$ cat src/rtl/div_pkg.sv
// Shared constants and FSM state type for the sequential restoring divider.
package div_pkg;

    localparam int unsigned DIV_DVD_W = 16;
    localparam int unsigned DIV_DVS_W = 8;

    // Iteration counter must hold values 0..w.
    function automatic int unsigned cnt_width(input int unsigned w);
        return $clog2(w + 1);
    endfunction

    localparam int unsigned DIV_CNT_W = cnt_width(DIV_DVD_W);

    typedef enum logic [1:0] {
        IDLE = 2'd0,
        RUN  = 2'd1,
        DONE = 2'd2
    } div_state_e;

endpackage

$ cat src/rtl/div_step.sv
// One combinational restoring-division iteration: shift in a dividend bit,
// trial-subtract the divisor and emit the resulting quotient bit.
module div_step #(
    parameter int unsigned DVS_W = 8
) (
    input  logic [DVS_W-1:0] rem_i,
    input  logic             q_bit_i,
    input  logic [DVS_W-1:0] dvs_i,
    output logic [DVS_W-1:0] rem_o,
    output logic             q_o
);

    logic [DVS_W:0] p;
    logic [DVS_W:0] diff;

    always_comb begin
        p     = {rem_i, q_bit_i};
        diff  = p - {1'b0, dvs_i};
        rem_o = p[DVS_W-1:0];
        q_o   = 1'b0;
        if (p >= {1'b0, dvs_i}) begin
            rem_o = diff[DVS_W-1:0];
            q_o   = 1'b1;
        end
    end

endmodule

$ cat src/rtl/seq_div_16by8.sv
// Multi-cycle unsigned restoring divider, one quotient bit per clock.
// Optional SEQ_DIV_EARLY_ZERO_EN: zero divisor completes directly from accept.
module seq_div_16by8
    import div_pkg::*;
#(
    parameter int unsigned DVD_W = DIV_DVD_W,
    parameter int unsigned DVS_W = DIV_DVS_W
) (
    input  logic             clk,
    input  logic             rst,
    input  logic             start,
    input  logic [DVD_W-1:0] dividend,
    input  logic [DVS_W-1:0] divisor,
    output logic             busy,
    output logic             done,
    output logic [DVD_W-1:0] quotient,
    output logic [DVS_W-1:0] remainder,
    output logic             div_zero
);

    localparam int unsigned CNT_W = cnt_width(DVD_W);

    div_state_e       state_q, state_d;
    logic [DVS_W-1:0] dvs_q, dvs_d;
    logic [DVD_W-1:0] qreg_q, qreg_d;
    logic [DVS_W-1:0] rem_q, rem_d;
    logic [CNT_W-1:0] cnt_q, cnt_d;
    logic             busy_q, busy_d;
    logic             done_q, done_d;
    logic [DVD_W-1:0] quot_q, quot_d;
    logic [DVS_W-1:0] remo_q, remo_d;
    logic             dz_q, dz_d;

    logic [DVS_W-1:0] step_rem;
    logic             step_q;

    div_step #(.DVS_W(DVS_W)) u_step (
        .rem_i   (rem_q),
        .q_bit_i (qreg_q[DVD_W-1]),
        .dvs_i   (dvs_q),
        .rem_o   (step_rem),
        .q_o     (step_q)
    );

    always_ff @(posedge clk or posedge rst) begin
        if (rst) begin
            state_q <= IDLE;
            dvs_q   <= '0;
            qreg_q  <= '0;
            rem_q   <= '0;
            cnt_q   <= '0;
            busy_q  <= 1'b0;
            done_q  <= 1'b0;
            quot_q  <= '0;
            remo_q  <= '0;
            dz_q    <= 1'b0;
        end else begin
            state_q <= state_d;
            dvs_q   <= dvs_d;
            qreg_q  <= qreg_d;
            rem_q   <= rem_d;
            cnt_q   <= cnt_d;
            busy_q  <= busy_d;
            done_q  <= done_d;
            quot_q  <= quot_d;
            remo_q  <= remo_d;
            dz_q    <= dz_d;
        end
    end

    always_comb begin
        state_d = state_q;
        dvs_d   = dvs_q;
        qreg_d  = qreg_q;
        rem_d   = rem_q;
        cnt_d   = cnt_q;
        busy_d  = 1'b0;
        done_d  = 1'b0;
        quot_d  = quot_q;
        remo_d  = remo_q;
        dz_d    = dz_q;

        case (state_q)
            RUN: begin
                qreg_d = {qreg_q[DVD_W-2:0], step_q};
                rem_d  = step_rem;
                cnt_d  = cnt_q + CNT_W'(1);
                // Last iteration: publish the freshly computed step directly.
                if (cnt_q == CNT_W'(DVD_W - 1)) begin
                    state_d = DONE;
                    done_d  = 1'b1;
                    quot_d  = {qreg_q[DVD_W-2:0], step_q};
                    remo_d  = step_rem;
                    dz_d    = (dvs_q == '0);
                end else begin
                    busy_d  = 1'b1;
                end
            end
            default: begin
                if (start) begin
                    dvs_d   = divisor;
                    qreg_d  = dividend;
                    rem_d   = '0;
                    cnt_d   = '0;
                    state_d = RUN;
                    busy_d  = 1'b1;
`ifdef SEQ_DIV_EARLY_ZERO_EN
                    if (divisor == '0) begin
                        state_d = DONE;
                        busy_d  = 1'b0;
                        done_d  = 1'b1;
                        quot_d  = '1;
                        remo_d  = dividend[DVS_W-1:0];
                        dz_d    = 1'b1;
                    end
`endif
                end else begin
                    state_d = IDLE;
                end
            end
        endcase
    end

    assign busy      = busy_q;
    assign done      = done_q;
    assign quotient  = quot_q;
    assign remainder = remo_q;
    assign div_zero  = dz_q;

endmodule

$ cat config.mk
export PLATFORM = asap7
export DESIGN_NAME = seq_div_16by8
export DESIGN_NICKNAME = d
export VERILOG_FILES = /design/src/rtl/div_pkg.sv /design/src/rtl/div_step.sv /design/src/rtl/seq_div_16by8.sv
export SDC_FILE = /design/constraint.sdc
export NUM_CORES = 1
export LEC_CHECK = 0
export BUFFER_PORTS_ARGS = -buffer_cell BUFx2_ASAP7_75t_R
export CORE_MARGIN = 1
export CORE_UTILIZATION = 35
export CORNER = TC
export DETAILED_ROUTE_END_ITERATION = 10
export PLACE_DENSITY = 0.53
export SKIP_CTS_REPAIR_TIMING = 1
export SLEW_MARGIN = 20
export SYNTH_ARGS = -nofsm -noshare
export SYNTH_HDL_FRONTEND = slang
export SYNTH_SLANG_ARGS = --single-unit
$ cat constraint.sdc
# times in ps, capacitances in fF
create_clock -name clk -period 350 [get_ports clk]
set_input_delay 52.5 -clock clk [delete_from_list [all_inputs] [get_ports clk]]
set_output_delay 52.5 -clock clk [all_outputs]
set_load 2 [all_outputs]
$ cat asap7_excerpts/config.mk
# Some lines of asap7/config.mk
# A value set with ?= is a default, which the design's own settings replace.
export DONT_USE_CELLS          = *x1p*_ASAP7* *xp*_ASAP7*
export DONT_USE_CELLS          += SDF* ICG*
export PLACE_DENSITY ?= 0.60
export MIN_ROUTING_LAYER       ?= M2
export MIN_CLK_ROUTING_LAYER   ?= M4
export MAX_ROUTING_LAYER       ?= M7
$ cat asap7_excerpts/tech.lef
# Some lines of asap7/lef/asap7_tech_1x_201209.lef
LAYER M2
  TYPE ROUTING ;
  DIRECTION HORIZONTAL ;
  WIDTH 0.018 ;
  PITCH 0.045 0.036 ;
END M2
LAYER M3
  TYPE ROUTING ;
  DIRECTION VERTICAL ;
  PITCH 0.036 ;
  WIDTH 0.018 ;
END M3
LAYER M4
  TYPE ROUTING ;
  DIRECTION HORIZONTAL ;
  PITCH 0.048 ;
  WIDTH 0.024 ;
END M4
LAYER M5
  TYPE ROUTING ;
  DIRECTION VERTICAL ;
  PITCH 0.048 ;
  WIDTH 0.024 ;
END M5
LAYER M6
  TYPE ROUTING ;
  DIRECTION HORIZONTAL ;
  PITCH 0.064 ;
  WIDTH 0.032 ;
END M6
LAYER M7
  TYPE ROUTING ;
  DIRECTION VERTICAL ;
  PITCH 0.064 ;
  WIDTH 0.032 ;
  TYPE ROUTING ;
  DIRECTION VERTICAL ;
END M7
# Some lines of asap7/lef/asap7sc7p5t_28_R_1x_220121a.lef
SITE asap7sc7p5t
  CLASS CORE ;
  SIZE 0.054 BY 0.270 ;
END asap7sc7p5t
$ cat asap7_excerpts/setRC.tcl
# Some lines of asap7/setRC.tcl
# kohm/um and fF/um, for estimates until the routed wires are extracted.
set_layer_rc -layer M2 -resistance 4.62311E-02 -capacitance 1.84542E-01
set_layer_rc -layer M3 -resistance 3.63251E-02 -capacitance 1.53955E-01
set_layer_rc -layer M4 -resistance 2.03083E-02 -capacitance 1.89434E-01
set_layer_rc -layer M5 -resistance 1.93005E-02 -capacitance 1.71593E-01
set_layer_rc -layer M6 -resistance 1.18619E-02 -capacitance 1.76146E-01
set_layer_rc -layer M7 -resistance 1.25311E-02 -capacitance 1.47030E-01
set_wire_rc -signal -resistance 3.23151E-02 -capacitance 1.73323E-01
set_wire_rc -clock -resistance 5.13971E-02 -capacitance 1.44549E-01
$ cat asap7_excerpts/cells.lib
/* Parts of the Liberty data used for synthesis and timing (excerpt, values as in the source). It
   holds, for a selection of cell families, the type with the most instances after synthesis of run
   1. It also covers part of the worst setup path after layout of run 1. Delay tables are given for
   some arcs of that path, cut to the rows and columns near its slews and loads. Of an arc's
   conditions, only those that set its delay on the path are kept. Further tables are examples, with
   their first few index points only. Units and nominal conditions, the same in each file, are given
   once. Other cells, attributes and tables are omitted. */
/* asap7/lib/NLDM/asap7sc7p5t_AO_RVT_TT_nldm_211120.lib.gz */
library (asap7sc7p5t_AO_RVT_TT_nldm_211120) {
  delay_model : table_lookup;
  capacitive_load_unit (1,ff);
  leakage_power_unit : "1pW";
  time_unit : "1ps";
  voltage_unit : "1V";
  input_threshold_pct_fall : 50;
  input_threshold_pct_rise : 50;
  nom_temperature : 25;
  nom_voltage : 0.7;
  output_threshold_pct_fall : 50;
  output_threshold_pct_rise : 50;
  slew_lower_threshold_pct_fall : 10;
  slew_lower_threshold_pct_rise : 10;
  slew_upper_threshold_pct_fall : 90;
  slew_upper_threshold_pct_rise : 90;
  operating_conditions (PVT_0P7V_25C) {
    process : 1;
    temperature : 25;
    voltage : 0.7;
  }
  lu_table_template (delay_template_7x7_x1) {
    variable_1 : input_net_transition;
    variable_2 : total_output_net_capacitance;
  }
  cell (AO222x2_ASAP7_75t_R) {
    area : 0.17496;
    pin (Y) {
      direction : output;
      function : "(A1 * A2) + (B1 * B2) + (C1 * C2)";
      timing () {
        related_pin : "B1";
        timing_sense : positive_unate;
        timing_type : combinational;
        when : "(A1 * !A2 * B2 * C1 * !C2)";
        cell_fall (delay_template_7x7_x1) {
          index_1 ("10, 20");
          index_2 ("1.44, 2.88, 5.76");
          values ( \
            "42.6379, 47.0322, 53.9276", \
            "44.9632, 49.3384, 56.308" \
          );
        }
      }
    }
    pin (A1) {
      direction : input;
      capacitance : 0.547959;
    }
    pin (A2) {
      direction : input;
      capacitance : 0.514666;
    }
    pin (B1) {
      direction : input;
      capacitance : 0.544398;
    }
    pin (B2) {
      direction : input;
      capacitance : 0.499046;
    }
    pin (C1) {
      direction : input;
      capacitance : 0.589144;
    }
    pin (C2) {
      direction : input;
      capacitance : 0.545787;
    }
  }
}
/* asap7/lib/NLDM/asap7sc7p5t_INVBUF_RVT_TT_nldm_220122.lib.gz */
library (asap7sc7p5t_INVBUF_RVT_TT_nldm_211120) {
  lu_table_template (delay_template_7x7_x1) {
    variable_1 : input_net_transition;
    variable_2 : total_output_net_capacitance;
  }
  cell (BUFx3_ASAP7_75t_R) {
    area : 0.08748;
    pin (Y) {
      direction : output;
      function : "A";
      timing () {
        related_pin : "A";
        timing_sense : positive_unate;
        timing_type : combinational;
        cell_fall (delay_template_7x7_x1) {
          index_1 ("20, 40, 80");
          index_2 ("5.76, 11.52, 23.04");
          values ( \
            "27.9728, 34.4761, 47.1618", \
            "34.4179, 41.1153, 53.6814", \
            "43.3931, 50.3196, 63.009" \
          );
        }
      }
    }
    pin (A) {
      direction : input;
      capacitance : 0.62959;
    }
  }
  cell (INVx1_ASAP7_75t_R) {
    area : 0.04374;
    leakage_power () {
      value : 51.1588;
    }
    pin (Y) {
      direction : output;
      function : "!A";
    }
    pin (A) {
      direction : input;
      capacitance : 0.619928;
    }
  }
  cell (INVx2_ASAP7_75t_R) {
    area : 0.05832;
    pin (Y) {
      direction : output;
      function : "!A";
      timing () {
        related_pin : "A";
        timing_sense : negative_unate;
        timing_type : combinational;
        cell_rise (delay_template_7x7_x1) {
          index_1 ("40, 80");
          index_2 ("2.88, 5.76");
          values ( \
            "20.0835, 27.8112", \
            "27.2426, 38.1003" \
          );
        }
      }
    }
    pin (A) {
      direction : input;
      capacitance : 1.19281;
    }
  }
}
/* asap7/lib/NLDM/asap7sc7p5t_OA_RVT_TT_nldm_211120.lib.gz */
library (asap7sc7p5t_OA_RVT_TT_nldm_211120) {
  lu_table_template (delay_template_7x7_x1) {
    variable_1 : input_net_transition;
    variable_2 : total_output_net_capacitance;
  }
  cell (OAI21x1_ASAP7_75t_R) {
    area : 0.11664;
    pin (Y) {
      direction : output;
      function : "(!A1 * !A2) + (!B)";
      timing () {
        related_pin : "A2";
        timing_sense : negative_unate;
        timing_type : combinational;
        cell_rise (delay_template_7x7_x1) {
          index_1 ("20, 40");
          index_2 ("2.88, 5.76");
          values ( \
            "22.8561, 34.0502", \
            "27.9083, 39.3948" \
          );
        }
      }
    }
    pin (A1) {
      direction : input;
      capacitance : 1.1124;
    }
    pin (A2) {
      direction : input;
      capacitance : 0.952497;
    }
    pin (B) {
      direction : input;
      capacitance : 1.25069;
    }
  }
}
/* asap7/lib/NLDM/asap7sc7p5t_SEQ_RVT_TT_nldm_220123.lib */
library (asap7sc7p5t_SEQ_RVT_TT_nldm_220123) {
  lu_table_template (delay_template_7x7) {
    variable_1 : input_net_transition;
    variable_2 : total_output_net_capacitance;
  }
  power_lut_template (passive_power_template_7x1) {
    variable_1 : input_transition_time;
  }
  cell (DFFASRHQNx1_ASAP7_75t_R) {
    area : 0.37908;
    leakage_power () {
      value : 288.555;
    }
    pin (QN) {
      direction : output;
      function : "IQN";
      timing () {
        related_pin : "CLK";
        timing_sense : non_unate;
        timing_type : rising_edge;
        cell_fall (delay_template_7x7) {
          index_1 ("10, 20, 40");
          index_2 ("2.88, 5.76");
          values ( \
            "68.9454, 82.3745", \
            "72.3062, 85.7377", \
            "77.9739, 91.4094" \
          );
        }
      }
    }
    pin (CLK) {
      direction : input;
      capacitance : 0.462899;
      internal_power () {
        when : "(!D * !RESETN * !SETN * !QN)";
        rise_power (passive_power_template_7x1) {
          index_1 ("5, 10, 20");
          values ( \
            "0.267014, 0.264108, 0.259228" \
          );
        }
      }
    }
    pin (D) {
      direction : input;
      capacitance : 0.561679;
    }
    pin (RESETN) {
      direction : input;
      capacitance : 0.73979;
    }
    pin (SETN) {
      direction : input;
      capacitance : 1.07945;
    }
    ff (IQN,IQNN) {
      clear : "!SETN";
      clocked_on : "CLK";
      next_state : "!D";
      preset : "!RESETN";
    }
  }
}
/* asap7/lib/NLDM/asap7sc7p5t_SIMPLE_RVT_TT_nldm_211120.lib.gz */
library (asap7sc7p5t_SIMPLE_RVT_TT_nldm_211120) {
  lu_table_template (delay_template_7x7_x1) {
    variable_1 : input_net_transition;
    variable_2 : total_output_net_capacitance;
  }
  power_lut_template (power_template_7x7_x1) {
    variable_1 : input_transition_time;
    variable_2 : total_output_net_capacitance;
  }
  cell (NAND2x1_ASAP7_75t_R) {
    area : 0.08748;
    leakage_power () {
      value : 91.2355;
    }
    pin (Y) {
      direction : output;
      function : "(!A) + (!B)";
      internal_power () {
        related_pin : "B";
        rise_power (power_template_7x7_x1) {
          index_1 ("5, 10, 20");
          index_2 ("0.72, 1.44");
          values ( \
            "0.193895, 0.201608", \
            "0.186267, 0.19231", \
            "0.178721, 0.183319" \
          );
        }
      }
    }
    pin (A) {
      direction : input;
      capacitance : 0.990183;
    }
    pin (B) {
      direction : input;
      capacitance : 0.990331;
    }
  }
  cell (OR3x1_ASAP7_75t_R) {
    area : 0.08748;
    pin (Y) {
      direction : output;
      function : "(A) + (B) + (C)";
      timing () {
        related_pin : "B";
        timing_sense : positive_unate;
        timing_type : combinational;
        cell_fall (delay_template_7x7_x1) {
          index_1 ("10, 20, 40");
          index_2 ("0.72, 1.44");
          values ( \
            "28.5706, 32.1562", \
            "30.9661, 34.5532", \
            "35.4464, 39.0772" \
          );
        }
      }
    }
    pin (A) {
      direction : input;
      capacitance : 0.591509;
    }
    pin (B) {
      direction : input;
      capacitance : 0.553062;
    }
    pin (C) {
      direction : input;
      capacitance : 0.553348;
    }
  }
}
# The excerpt's cells in the synthesized netlist of run 1
# synth_cells_by_type
lib_cell,n,area_um2
DFFASRHQNx1,66,25.019
NAND2x1,41,3.587
INVx1,40,1.750
OR3x1,17,1.487
INVx2,6,0.350
OAI21x1,4,0.467
BUFx3,2,0.175
AO222x2,1,0.175
other types (29),178,19.158
total,355,52.167

# Slew, load and delay along the final worst setup path of run 1
# With extracted wires. A load is pins plus wire; the timer also models wire resistance, so a delay can differ from the table's value at that load.
# layout_path_start
path_type,register -> register
launch_clock_arrival_ps,62.5
# layout_path_arcs
lib_cell,pins,edge_in_out,wire_delay_in_ps,input_transition_ps,fanout,output_load_fF,cell_delay_ps,out_arrival_ps
DFFASRHQNx1,CLK -> QN,rise -> fall,0.0,21.9,6,5.72,85.9,148.4
INVx2,A -> Y,fall -> rise,0.4,57.5,4,2.99,23.5,172.2
NAND2x1,A -> Y,rise -> fall,0.1,27.3,1,0.71,11.5,183.9
AO222x2,B1 -> Y,fall -> fall,0.1,10.4,3,3.46,48.3,232.2
OAI21x1,A2 -> Y,fall -> rise,0.5,23.6,4,3.62,26.5,259.3
AOI21x1,A1 -> Y,rise -> fall,0.3,40.0,2,1.37,19.0,278.6
BUFx3,A -> Y,fall -> fall,0.1,20.9,10,7.34,29.2,307.9
OR3x1,B -> Y,fall -> fall,1.8,23.2,1,0.50,30.6,340.2
OA211x2,B -> Y,fall -> fall,0.0,10.9,1,0.75,35.2,375.4
# layout_path_end
t_arrival_ps,375.5
required_time_ps,406.9
path_slack_ps,31.4

==> reports/results.tsv, run 1 <==
stage	metric	value	unit
run_status	outcome	complete, no violations	
timing	Least-Margin Pin Slew	112	ps
setup_path	critical path required time	407	ps
setup_path	critical path arrival	376	ps
power	Leakage	41.2	nW
route	drt first-iter violations	95	
placement	DP Wirelength	755	um
clock_network	CTS tree	built	
floorplan	Top Ports	54	
placement	RD Place Congestion	0.548	
setup_path	slowest stage cell, crit path	DFFASRHQNx1	
final_layout	share of cells above drive strength 1	0.367	
route	Vias/cell	6.35	
clock_network	Clock Latency Late Sink	63	ps
floorplan	Die W	14.2	um
yosys	Simple-Gate Fraction of Synth Area	0.174	
yosys	count of cell types in the netlist	37	
yosys	area share of the largest cell type after synthesis	0.480	
global_routing	Remaining Overflow, GRT	0	
power	Pwr Total	1.48	mW
setup_path	crit-path cells	INVx2 > NAND2x1 > AO222x2 > OAI21x1 > AOI21x1 > BUFx3 > OR3x1 > OA211x2	
final_layout	final net count	508	
yosys	top post-synthesis cells by area	DFFASRHQNx1, NAND2x1, OA21x2	
power	worst IR drop on VDD	0.00485	V
yosys	Seq/Total Area, Yosys	0.480	
power	PwrDens	23600	nW/um2
route	DRT antenna net count	0	
clock_network	CTS buffer count	9	
global_routing	GR Util All Layers	0.0686	
clock_network	Clock Tree Buf Depth	2	
yosys	Post-synth top cells	DFFASRHQNx1, NAND2x1, INVx1	
clock_network	root buffer cell	BUFx4	
timing	Slew Limit Headroom	0.649	
yosys	Avg Cell Area, Syn	0.147	um2
worst_hold_path	Hold/Removal Path Class	input pin to async pin	
yosys	main combinational cell family by area after synthesis	compound AO/OA/AOI/OAI gates	
setup_path	Startpoint Class	register	
final_layout	fillers	772	
yosys	Yosys top cell by area	DFFASRHQNx1	
placement	Post-Place Cells	557	
yosys	Yosys reg bits	66	
clock_network	Clock Sinks	66	
timing	Slew Limit Fails	0	
timing	Hold Fails Final Rpt	0	
yosys	asr flop ratio synth	1.00	
yosys	most numerous cell in the Yosys netlist	DFFASRHQNx1	
final_layout	Ant. Diodes	0	
setup_path	worst path bufs/invs	2	
clock_network	CTS clk-pin slew, worst paths	22	ps
final_layout	Util after Layout	0.436	
job	max_cap viols	0	
yosys	mapped cell area	52.2	um2
route	DRC Markers	0	
floorplan	initial core utilization	0.361	
setup_path	slowest stage delay, CP	86	ps
timing	# setup viols final	0	
timing	final worst path period need	319	ps
setup_path	Worst Path Max Fanout	10	
yosys	post-synthesis adder-cell area fraction	0.00894	
floorplan	die area	202	um2
yosys	synth warn	1	
route	Total Wirelength	1060	um
yosys	Syn Inst Count	355	
setup_path	cell family with most CP delay	compound AO/OA/AOI/OAI gates	
floorplan	area of the core	144	um2
floorplan	Site Rows	44	
final_layout	Final Non-Filler Cells	573	
placement	I/O Buffers	53	
setup_path	Setup crit end kind	register	
timing	Clock Skews	3.99	ps
global_routing	vias in the first global route	3393	
floorplan	DIE HEIGHT	14.2	um
route	DR pass1 iterations	4	
final_layout	Layout area overhead	20.7	%
timing	RSZ-0062 raised after global routing	no	
yosys	commonest register cell after synthesis	DFFASRHQNx1	
yosys	XOR/XNOR share of the synthesized area	0.0400	
global_routing	largest net degree at the start of global routing	44	
timing	setup TNS	0	ps
timing	Peak Freq	3140	MHz
setup_path	critical path type	register to register	
route	total number of vias	3636	
yosys	complex-gate fraction of the synthesized area	0.224	
timing	final worst-path cycle share	0.910	
global_routing	global-route wire length before repair	1690	um
route	Routed WL per cell	1.85	um
clock_network	# H-tree levels	3	
cell usage in the layout, fill, tap and decap left out, types with 6 or more instances in the layout:
cell and n:
DFFASRHQNx1 66, TIEHIx1 66, BUFx2 55, NAND2x1 41
INVx1 39, OA21x2 27, OA211x2 23, AOI21x1 19
OR3x1 17, AND3x1 15, AO21x1 15, BUFx3 15
NOR2x1 11, AND2x2 9, BUFx4 9, INVx2 7
XNOR2x2 7, XOR2x2 6
kinds of logic (layout without fill, tap and decap cells):
| kind of cell | after synthesis | count (layout) |
|---|---|---|
| AO/OA/AOI/OAI | 103 | 103 |
| AND/OR/NAND/NOR | 102 | 102 |
| buffers and inverters | 67 | 132 |
| flip-flops | 66 | 66 |
| XOR/XNOR | 13 | 13 |
| adder cells (fa/ha/maj) | 3 | 3 |
| other | 1 | 66 |
layout make-up:
type	instances	area [um2]	share of cell area
tie	66	2.89	0.0458
sequential	66	25.0	0.397
clock inverter	3	0.262	0.00417
clock buffer	13	1.44	0.0229
timing repair buffer	69	5.32	0.0845
tap	88	2.57	0.0407
inverter	47	2.19	0.0347
multi-input combinational	221	23.3	0.370
routing by layer:
layer / routed length [um] / global-route usage
M2: 438 / 0.160
M3: 480 / 0.122
M4: 81 / 0.0223
M5: 57 / 0.0353
M6: 0 / 0
M7: 0 / 0
where the power goes:
| group | total, mW | switching, mW | internal, mW |
|---|---|---|---|
| clock network | 0.159 | 0.0819 | 0.0772 |
| logic | 0.837 | 0.406 | 0.430 |
| registers | 0.488 | 0.0902 | 0.398 |
metrics by stage:
stage               hold slack (ps)  setup WS (ps)  instance area [um2]
floorplan                      60.8           39.7                 55.0
global placement               63.9           40.9                 61.3
detailed placement             63.7           37.6                 61.3
CTS                            7.99           32.6                 63.0
global route                   4.89           18.8                 63.0
finish                         8.77           31.4                 63.0
flip-flops by register name (all words and copies together), names as in the netlist:
signal,count
qreg_q,16
quotient,16
dvs_q,8
rem_q,8
remainder,8
cnt_q,5
state_q,2
busy,1
div_zero,1
done,1
worst reg2reg max path, stage by stage (launching register included):
cell	delay, ps
DFFASRHQNx1	86
INVx2	24
NAND2x1	12
AO222x2	48
OAI21x1	27
AOI21x1	19
BUFx3	29
OR3x1	32
OA211x2	35
path summary, 6_finish.rpt:
kind	from	to	slack (ps)	depth (start not counted)
max	rem_q[1]	remainder[3]	31	8
min in group clk	divisor[7]	dvs_q[7]	11	2
max reg2reg	rem_q[1]	remainder[3]	31	8
min	rst	done	9	2
min reg2reg	qreg_q[14]	qreg_q[15]	60	1
max in group asynchronous	rst	rem_q[4]	241	3
Note: power is estimated with default switching activity, not from simulation.
==> run 2: changes to the inputs <==
--- a/config.mk
+++ b/config.mk
@@ -5,14 +5,14 @@
 export SDC_FILE = /design/constraint.sdc
 export NUM_CORES = 1
 export LEC_CHECK = 0
-export BUFFER_PORTS_ARGS = -buffer_cell BUFx2_ASAP7_75t_R
 export CORE_MARGIN = 1
 export CORE_UTILIZATION = 35
 export CORNER = TC
 export DETAILED_ROUTE_END_ITERATION = 10
-export PLACE_DENSITY = 0.53
+export DONT_BUFFER_PORTS = 1
+export MAX_ROUTING_LAYER = M5
+export PLACE_DENSITY = 0.49
 export SKIP_CTS_REPAIR_TIMING = 1
-export SLEW_MARGIN = 20
 export SYNTH_ARGS = -nofsm -noshare
 export SYNTH_HDL_FRONTEND = slang
 export SYNTH_SLANG_ARGS = --single-unit
==> reports/results.tsv, run 2 (synthesized netlist as in run 1, its figures left out) <==
stage	metric	value	unit	change
run_status	outcome	complete, no violations		
clock_network	Clock Latency Late Sink	64	ps	about the same
floorplan	Site Rows	44		unchanged
timing	slack of the critical path	30.2	ps	-1.16 ps
route	M3 wire length	480	um	unchanged
route	DR pass1 iterations	3		-1
route	Total Wirelength	1070	um	+1.5%
setup_path	R2R Setup Slk	30	ps	about the same
clock_network	Clock Tree Buf Depth	2		unchanged
timing	RSZ-0062 raised after global routing	no		
job	max_cap viols	0		unchanged
timing	Slew Limit Headroom	0.619		-0.0300
final_layout	Layout area overhead	14.9	%	
setup_path	critical path type	register to register		
timing	Slew Limit Fails	0		unchanged
final_layout	most frequent cells in the layout	DFFASRHQNx1, TIEHIx1, NAND2x1		
clock_network	CTS tree	built		
setup_path	critical path arrival	378	ps	+2 ps
worst_hold_path	Hold Path End	qreg_q[12]		
route	WL M2	448	um	+2.3%
final_layout	fillers	759		-1.7%
route	Routed WL per cell	2.03	um	+10%
timing	Least-Margin Pin Slew	122	ps	+9.59 ps
route	Vias/cell	6.63		+4.5%
floorplan	initial core utilization	0.361		unchanged
clock_network	CTS clk-pin slew, worst paths	22	ps	about the same
route	drt first-iter violations	116		+22%
route	DRT antenna net count	0		unchanged
timing	# setup viols final	0		unchanged
setup_path	Worst Path Max Fanout	12		+2
route	Routed M4 length	94	um	+16%
final_layout	Ant. Diodes	0		unchanged
placement	I/O Buffers	0		-100%
timing	setup TNS	0	ps	unchanged
timing	Clock Skews	4.29	ps	+0.294 ps
floorplan	area of the core	144	um2	unchanged
final_layout	share of cells above drive strength 1	0.304		-0.0632
clock_network	CTS buffer count	9		unchanged
route	DRC Markers	0		unchanged
floorplan	Die W	14.2	um	unchanged
power	worst IR drop on VDD	0.00441	V	-9.2%
global_routing	GR Util All Layers	0.0888		+0.0202
floorplan	DIE HEIGHT	14.2	um	unchanged
global_routing	Remaining Overflow, GRT	0		unchanged
placement	RD Place Congestion	0.600		+9.4%
global_routing	global-route wire length before repair	1660	um	-1.6%
worst_hold_path	Worst Min Path Start	start		
setup_path	critical path required time	408	ps	about the same
worst_hold_path	Hold/Removal Path Class	input pin to register		
timing	final worst-path cycle share	0.914		+0.00332
clock_network	# H-tree levels	3		unchanged
timing	Peak Freq	3130	MHz	-0.36%
power	PwrDens	24300	nW/um2	+3.0%
clock_network	root buffer cell	BUFx4		
floorplan	Top Ports	54		unchanged
worst_hold_path	Hold Crit Depth	2		
final_layout	final net count	464		-8.7%
global_routing	largest net degree at the start of global routing	43		-2.3%
placement	Placement Setup Slack	35.4	ps	-2.15 ps
placement	DP Wirelength	732	um	-3.1%
clock_network	Clock Sinks	66		unchanged
setup_path	Startpoint Class	register		
setup_path	reg2reg start	rem_q[4]		
timing	Hold Fails Final Rpt	0		unchanged
timing	final worst path period need	320	ps	+1.16 ps
setup_path	reg2reg path depth	7		-1
power	Leakage	38.4	nW	-6.9%
floorplan	die area	202	um2	unchanged
setup_path	RR Endpoint	remainder[3]		
route	total number of vias	3509		-3.5%
setup_path	Setup crit end kind	register		
global_routing	vias in the first global route	3180		-6.3%
run 2: layer usage:
| metal | share of wire | GRT usage | vias up |
|---|---|---|---|
| M1 | - | - | 1282 |
| M2 | 0.42 | 0.161 | 1980 |
| M3 | 0.45 | 0.120 | 198 |
| M4 | 0.088 | 0.0245 | 49 |
| M5 | 0.047 | 0.0328 | 0 |
| M6 | 0 | - | 0 |
| M7 | 0 | - | - |
run 2: area by class of cell:
class	instances	area [um2]	area share
clock buffers	12	1.53	0.0255
clock inverters	4	0.365	0.00608
inverters	47	2.19	0.0365
multi-input cells	221	23.3	0.389
flip-flops and latches	66	25.0	0.417
well taps	88	2.57	0.0428
tie cells	66	2.89	0.0482
repair buffers	25	2.10	0.0350
run 2: worst max-delay path, stage by stage, from the launching register on:
cell and delay, ps:
DFFASRHQNx1 76, INVx3 16, OA211x2 44, AO221x1 33, AO21x2 29, AO21x2 42, OR3x1 35, OA211x2 37
run 2: stage by stage:
step	hold slack, ps	cell area, um2	total power [mW]	util	instances
CTS	-11.2	59.2	1.46	0.410	519
finish	6.59	60.0	1.45	0.415	529
global route	1.52	60.0	1.52	0.415	529
global placement	63.3	57.3	1.28	0.397	503
detailed placement	63.4	57.3	1.28	0.397	503
floorplan	60.8	55.0	1.20	-	420
run 2: where the power goes:
part	switching, mW	internal, mW	total (mW)
Sequential	0.0900	0.397	0.487
Clock	0.0887	0.0876	0.176
Combinational	0.397	0.394	0.791
Total	0.575	0.879	1.45
run 2: worst max-delay path by stage:
stage / endpoint / slack (ps) / start
global placement: remainder[5] / 40 / rem_q[1]
detailed placement: remainder[1] / 35 / rem_q[1]
floorplan: rem_q[0] / 40 / dvs_q[2]
CTS: remainder[5] / 32 / rem_q[1]
global route: remainder[4] / 19 / rem_q[1]
finish: remainder[3] / 30 / rem_q[4]
==> run 3: changes to the inputs <==
--- a/config.mk
+++ b/config.mk
@@ -6,12 +6,12 @@
 export NUM_CORES = 1
 export LEC_CHECK = 0
 export CORE_MARGIN = 1
-export CORE_UTILIZATION = 35
+export CORE_UTILIZATION = 33
 export CORNER = TC
 export DETAILED_ROUTE_END_ITERATION = 10
 export DONT_BUFFER_PORTS = 1
 export MAX_ROUTING_LAYER = M5
-export PLACE_DENSITY = 0.49
+export PLACE_DENSITY = 0.47
 export SKIP_CTS_REPAIR_TIMING = 1
 export SYNTH_ARGS = -nofsm -noshare
 export SYNTH_HDL_FRONTEND = slang
==> reports/results.tsv, run 3 (synthesized netlist as in run 1, its figures left out) <==
stage	metric	value	unit	change
power	Pwr Total	1.44	mW	-1.2%
timing	Hold Fails Final Rpt	0		unchanged
clock_network	root buffer cell	BUFx4		
setup_path	critical path arrival	375	ps	-3 ps
setup_path	crit path from	rem_q[1]		
clock_network	Clock Tree Buf Depth	2		unchanged
worst_hold_path	Worst Min Path Start	dividend[4]		
timing	Peak Freq	3140	MHz	+0.36%
timing	final worst path period need	319	ps	-1.14 ps
floorplan	DIE HEIGHT	14.6	um	+2.6%
floorplan	area of the core	156	um2	+7.8%
floorplan	Top Ports	54		unchanged
final_layout	Layout area overhead	14.8	%	about the same
timing	Clock Skews	4.48	ps	+0.199 ps
power	worst IR drop on VDD	0.00547	V	+24%
timing	Least-Margin Pin Slew	142	ps	+20.1 ps
placement	RD Place Congestion	0.552		-7.9%
clock_network	CTS tree	built		
route	M3 wire length	511	um	+6.5%
global_routing	largest net degree at the start of global routing	67		+56%
route	Vias/cell	6.49		-2.1%
final_layout	most frequent cells in the layout	DFFASRHQNx1, TIEHIx1, NAND2x1		
global_routing	global-route wire length before repair	1720	um	+3.3%
worst_hold_path	Hold/Removal Path Class	input pin to register		
timing	Slew Limit Fails	0		unchanged
clock_network	CTS clk-pin slew, worst paths	23	ps	about the same
power	P_int	0.868	mW	-1.3%
route	DRC Markers	0		unchanged
route	highest metal used	M5		
power	Leakage	38.3	nW	-0.29%
timing	slack of the critical path	31.4	ps	+1.14 ps
power	Flop pwr share	0.340		+0.005
setup_path	Startpoint Class	register		
placement	DP Wirelength	752	um	+2.7%
job	max_cap viols	0		unchanged
route	total number of vias	3454		-1.6%
setup_path	critical path required time	406	ps	-2 ps
route	DRT antenna net count	0		unchanged
global_routing	Remaining Overflow, GRT	0		unchanged
clock_network	CTS buffer count	9		unchanged
clock_network	# H-tree levels	3		unchanged
final_layout	Ant. Diodes	0		unchanged
worst_hold_path	Hold Crit Depth	3		+1
placement	Placement Setup Slack	38.8	ps	+3.39 ps
timing	setup TNS	0	ps	unchanged
timing	RSZ-0062 raised after global routing	no		
route	Routed WL per cell	2.06	um	+1.4%
setup_path	critical path type	register to register		
floorplan	Die W	14.6	um	+2.6%
power	Logic pwr share	0.553		+0.009
timing	Slew Limit Headroom	0.557		-0.0628
route	drt first-iter violations	73		-37%
route	DR pass1 iterations	3		unchanged
power	Net Switching	0.569	mW	-1.2%
global_routing	GR Util All Layers	0.0860		-0.00283
power	Clk pwr share	0.107		-0.014
route	WL M2	458	um	+2.2%
setup_path	Worst Path Max Fanout	10		-2
timing	final worst-path cycle share	0.910		-0.00325
final_layout	fillers	785		+3.4%
floorplan	Site Rows	46		+4.5%
route	Routed M4 length	74	um	-21%
clock_network	Clock Latency Late Sink	63	ps	about the same
floorplan	die area	212	um2	+5.2%
placement	I/O Buffers	0		unchanged
route	Total Wirelength	1100	um	+2.0%
clock_network	Clock Sinks	66		unchanged
setup_path	Setup crit end kind	register		
final_layout	final net count	465		+0.22%
global_routing	vias in the first global route	3187		+0.22%
floorplan	initial core utilization	0.335		-0.0261
setup_path	reg2reg start	rem_q[1]		
timing	# setup viols final	0		unchanged
final_layout	share of cells above drive strength 1	0.302		-0.00158
setup_path	reg2reg path depth	8		+1
power	Sw Share	0.396		about the same
power	PwrDens	24000	nW/um2	-1.2%
run_status	outcome	complete, no violations		
final_layout	Util after Layout	0.385		-0.0304
==> run 3: cell types whose count changed in the layout (fill, tap and decap cells not counted), sizes merged <==
cell and change:
BUF +1, INV -2
==> run 3: power groups by stage <==
| stage | logic [mW] | registers [mW] | clock network (mW) |
|---|---|---|---|
| floorplan | 0.707 | 0.493 | 0 |
| CTS | 0.798 | 0.489 | 0.157 |
| global route | 0.840 | 0.496 | 0.164 |
| global placement | 0.795 | 0.496 | 0 |
| detailed placement | 0.796 | 0.496 | 0 |
| finish | 0.795 | 0.488 | 0.154 |
==> run 3: critical path: stages, from the launching register on <==
cell,delay (ps)
DFFASRHQNx1,82
INVx2,24
NAND2x1,12
AO222x2,48
OAI21x1,27
AOI21x1,19
BUFx3,30
OR3x1,31
OA211x2,35
==> run 3: path summary, 6_finish.rpt <==
check | endpoint | slack [ps]
max | remainder[2] | 31
min | qreg_q[4] | 8
min reg2reg | qreg_q[13] | 61
max in group asynchronous | dvs_q[7] | 286
min in group asynchronous | busy | 16
max reg2reg | remainder[2] | 31
==> run 3: area by class of cell <==
type                       count  area (um2)  area share
clock buffer                  12        1.37      0.0229
clock inverter                 2       0.146     0.00243
inverter                      47        2.19      0.0365
multi-input combinational    221        23.3       0.389
sequential                    66        25.0       0.418
tap                           92        2.68      0.0448
tie                           66        2.89      0.0482
timing repair buffer          26        2.30      0.0385
==> run 3: layer usage <==
| metal | vias up | track usage |
|---|---|---|
| M1 | 1282 | - |
| M2 | 1985 | 0.153 |
| M3 | 140 | 0.119 |
| M4 | 47 | 0.0208 |
| M5 | 0 | 0.0337 |
| M6 | 0 | - |
| M7 | - | - |
==> run 3: through the flow <==
step | hold WS (ps) | std cells | cell area [um2]
4_1_cts | -9.60 | 522 | 59.2
3_5_place_dp | 63.4 | 508 | 57.6
5_1_grt | 0.964 | 532 | 59.9
6_report | 8.12 | 532 | 59.9
2_1_floorplan | 60.8 | 420 | 55.0
3_3_place_gp | 63.3 | 508 | 57.6
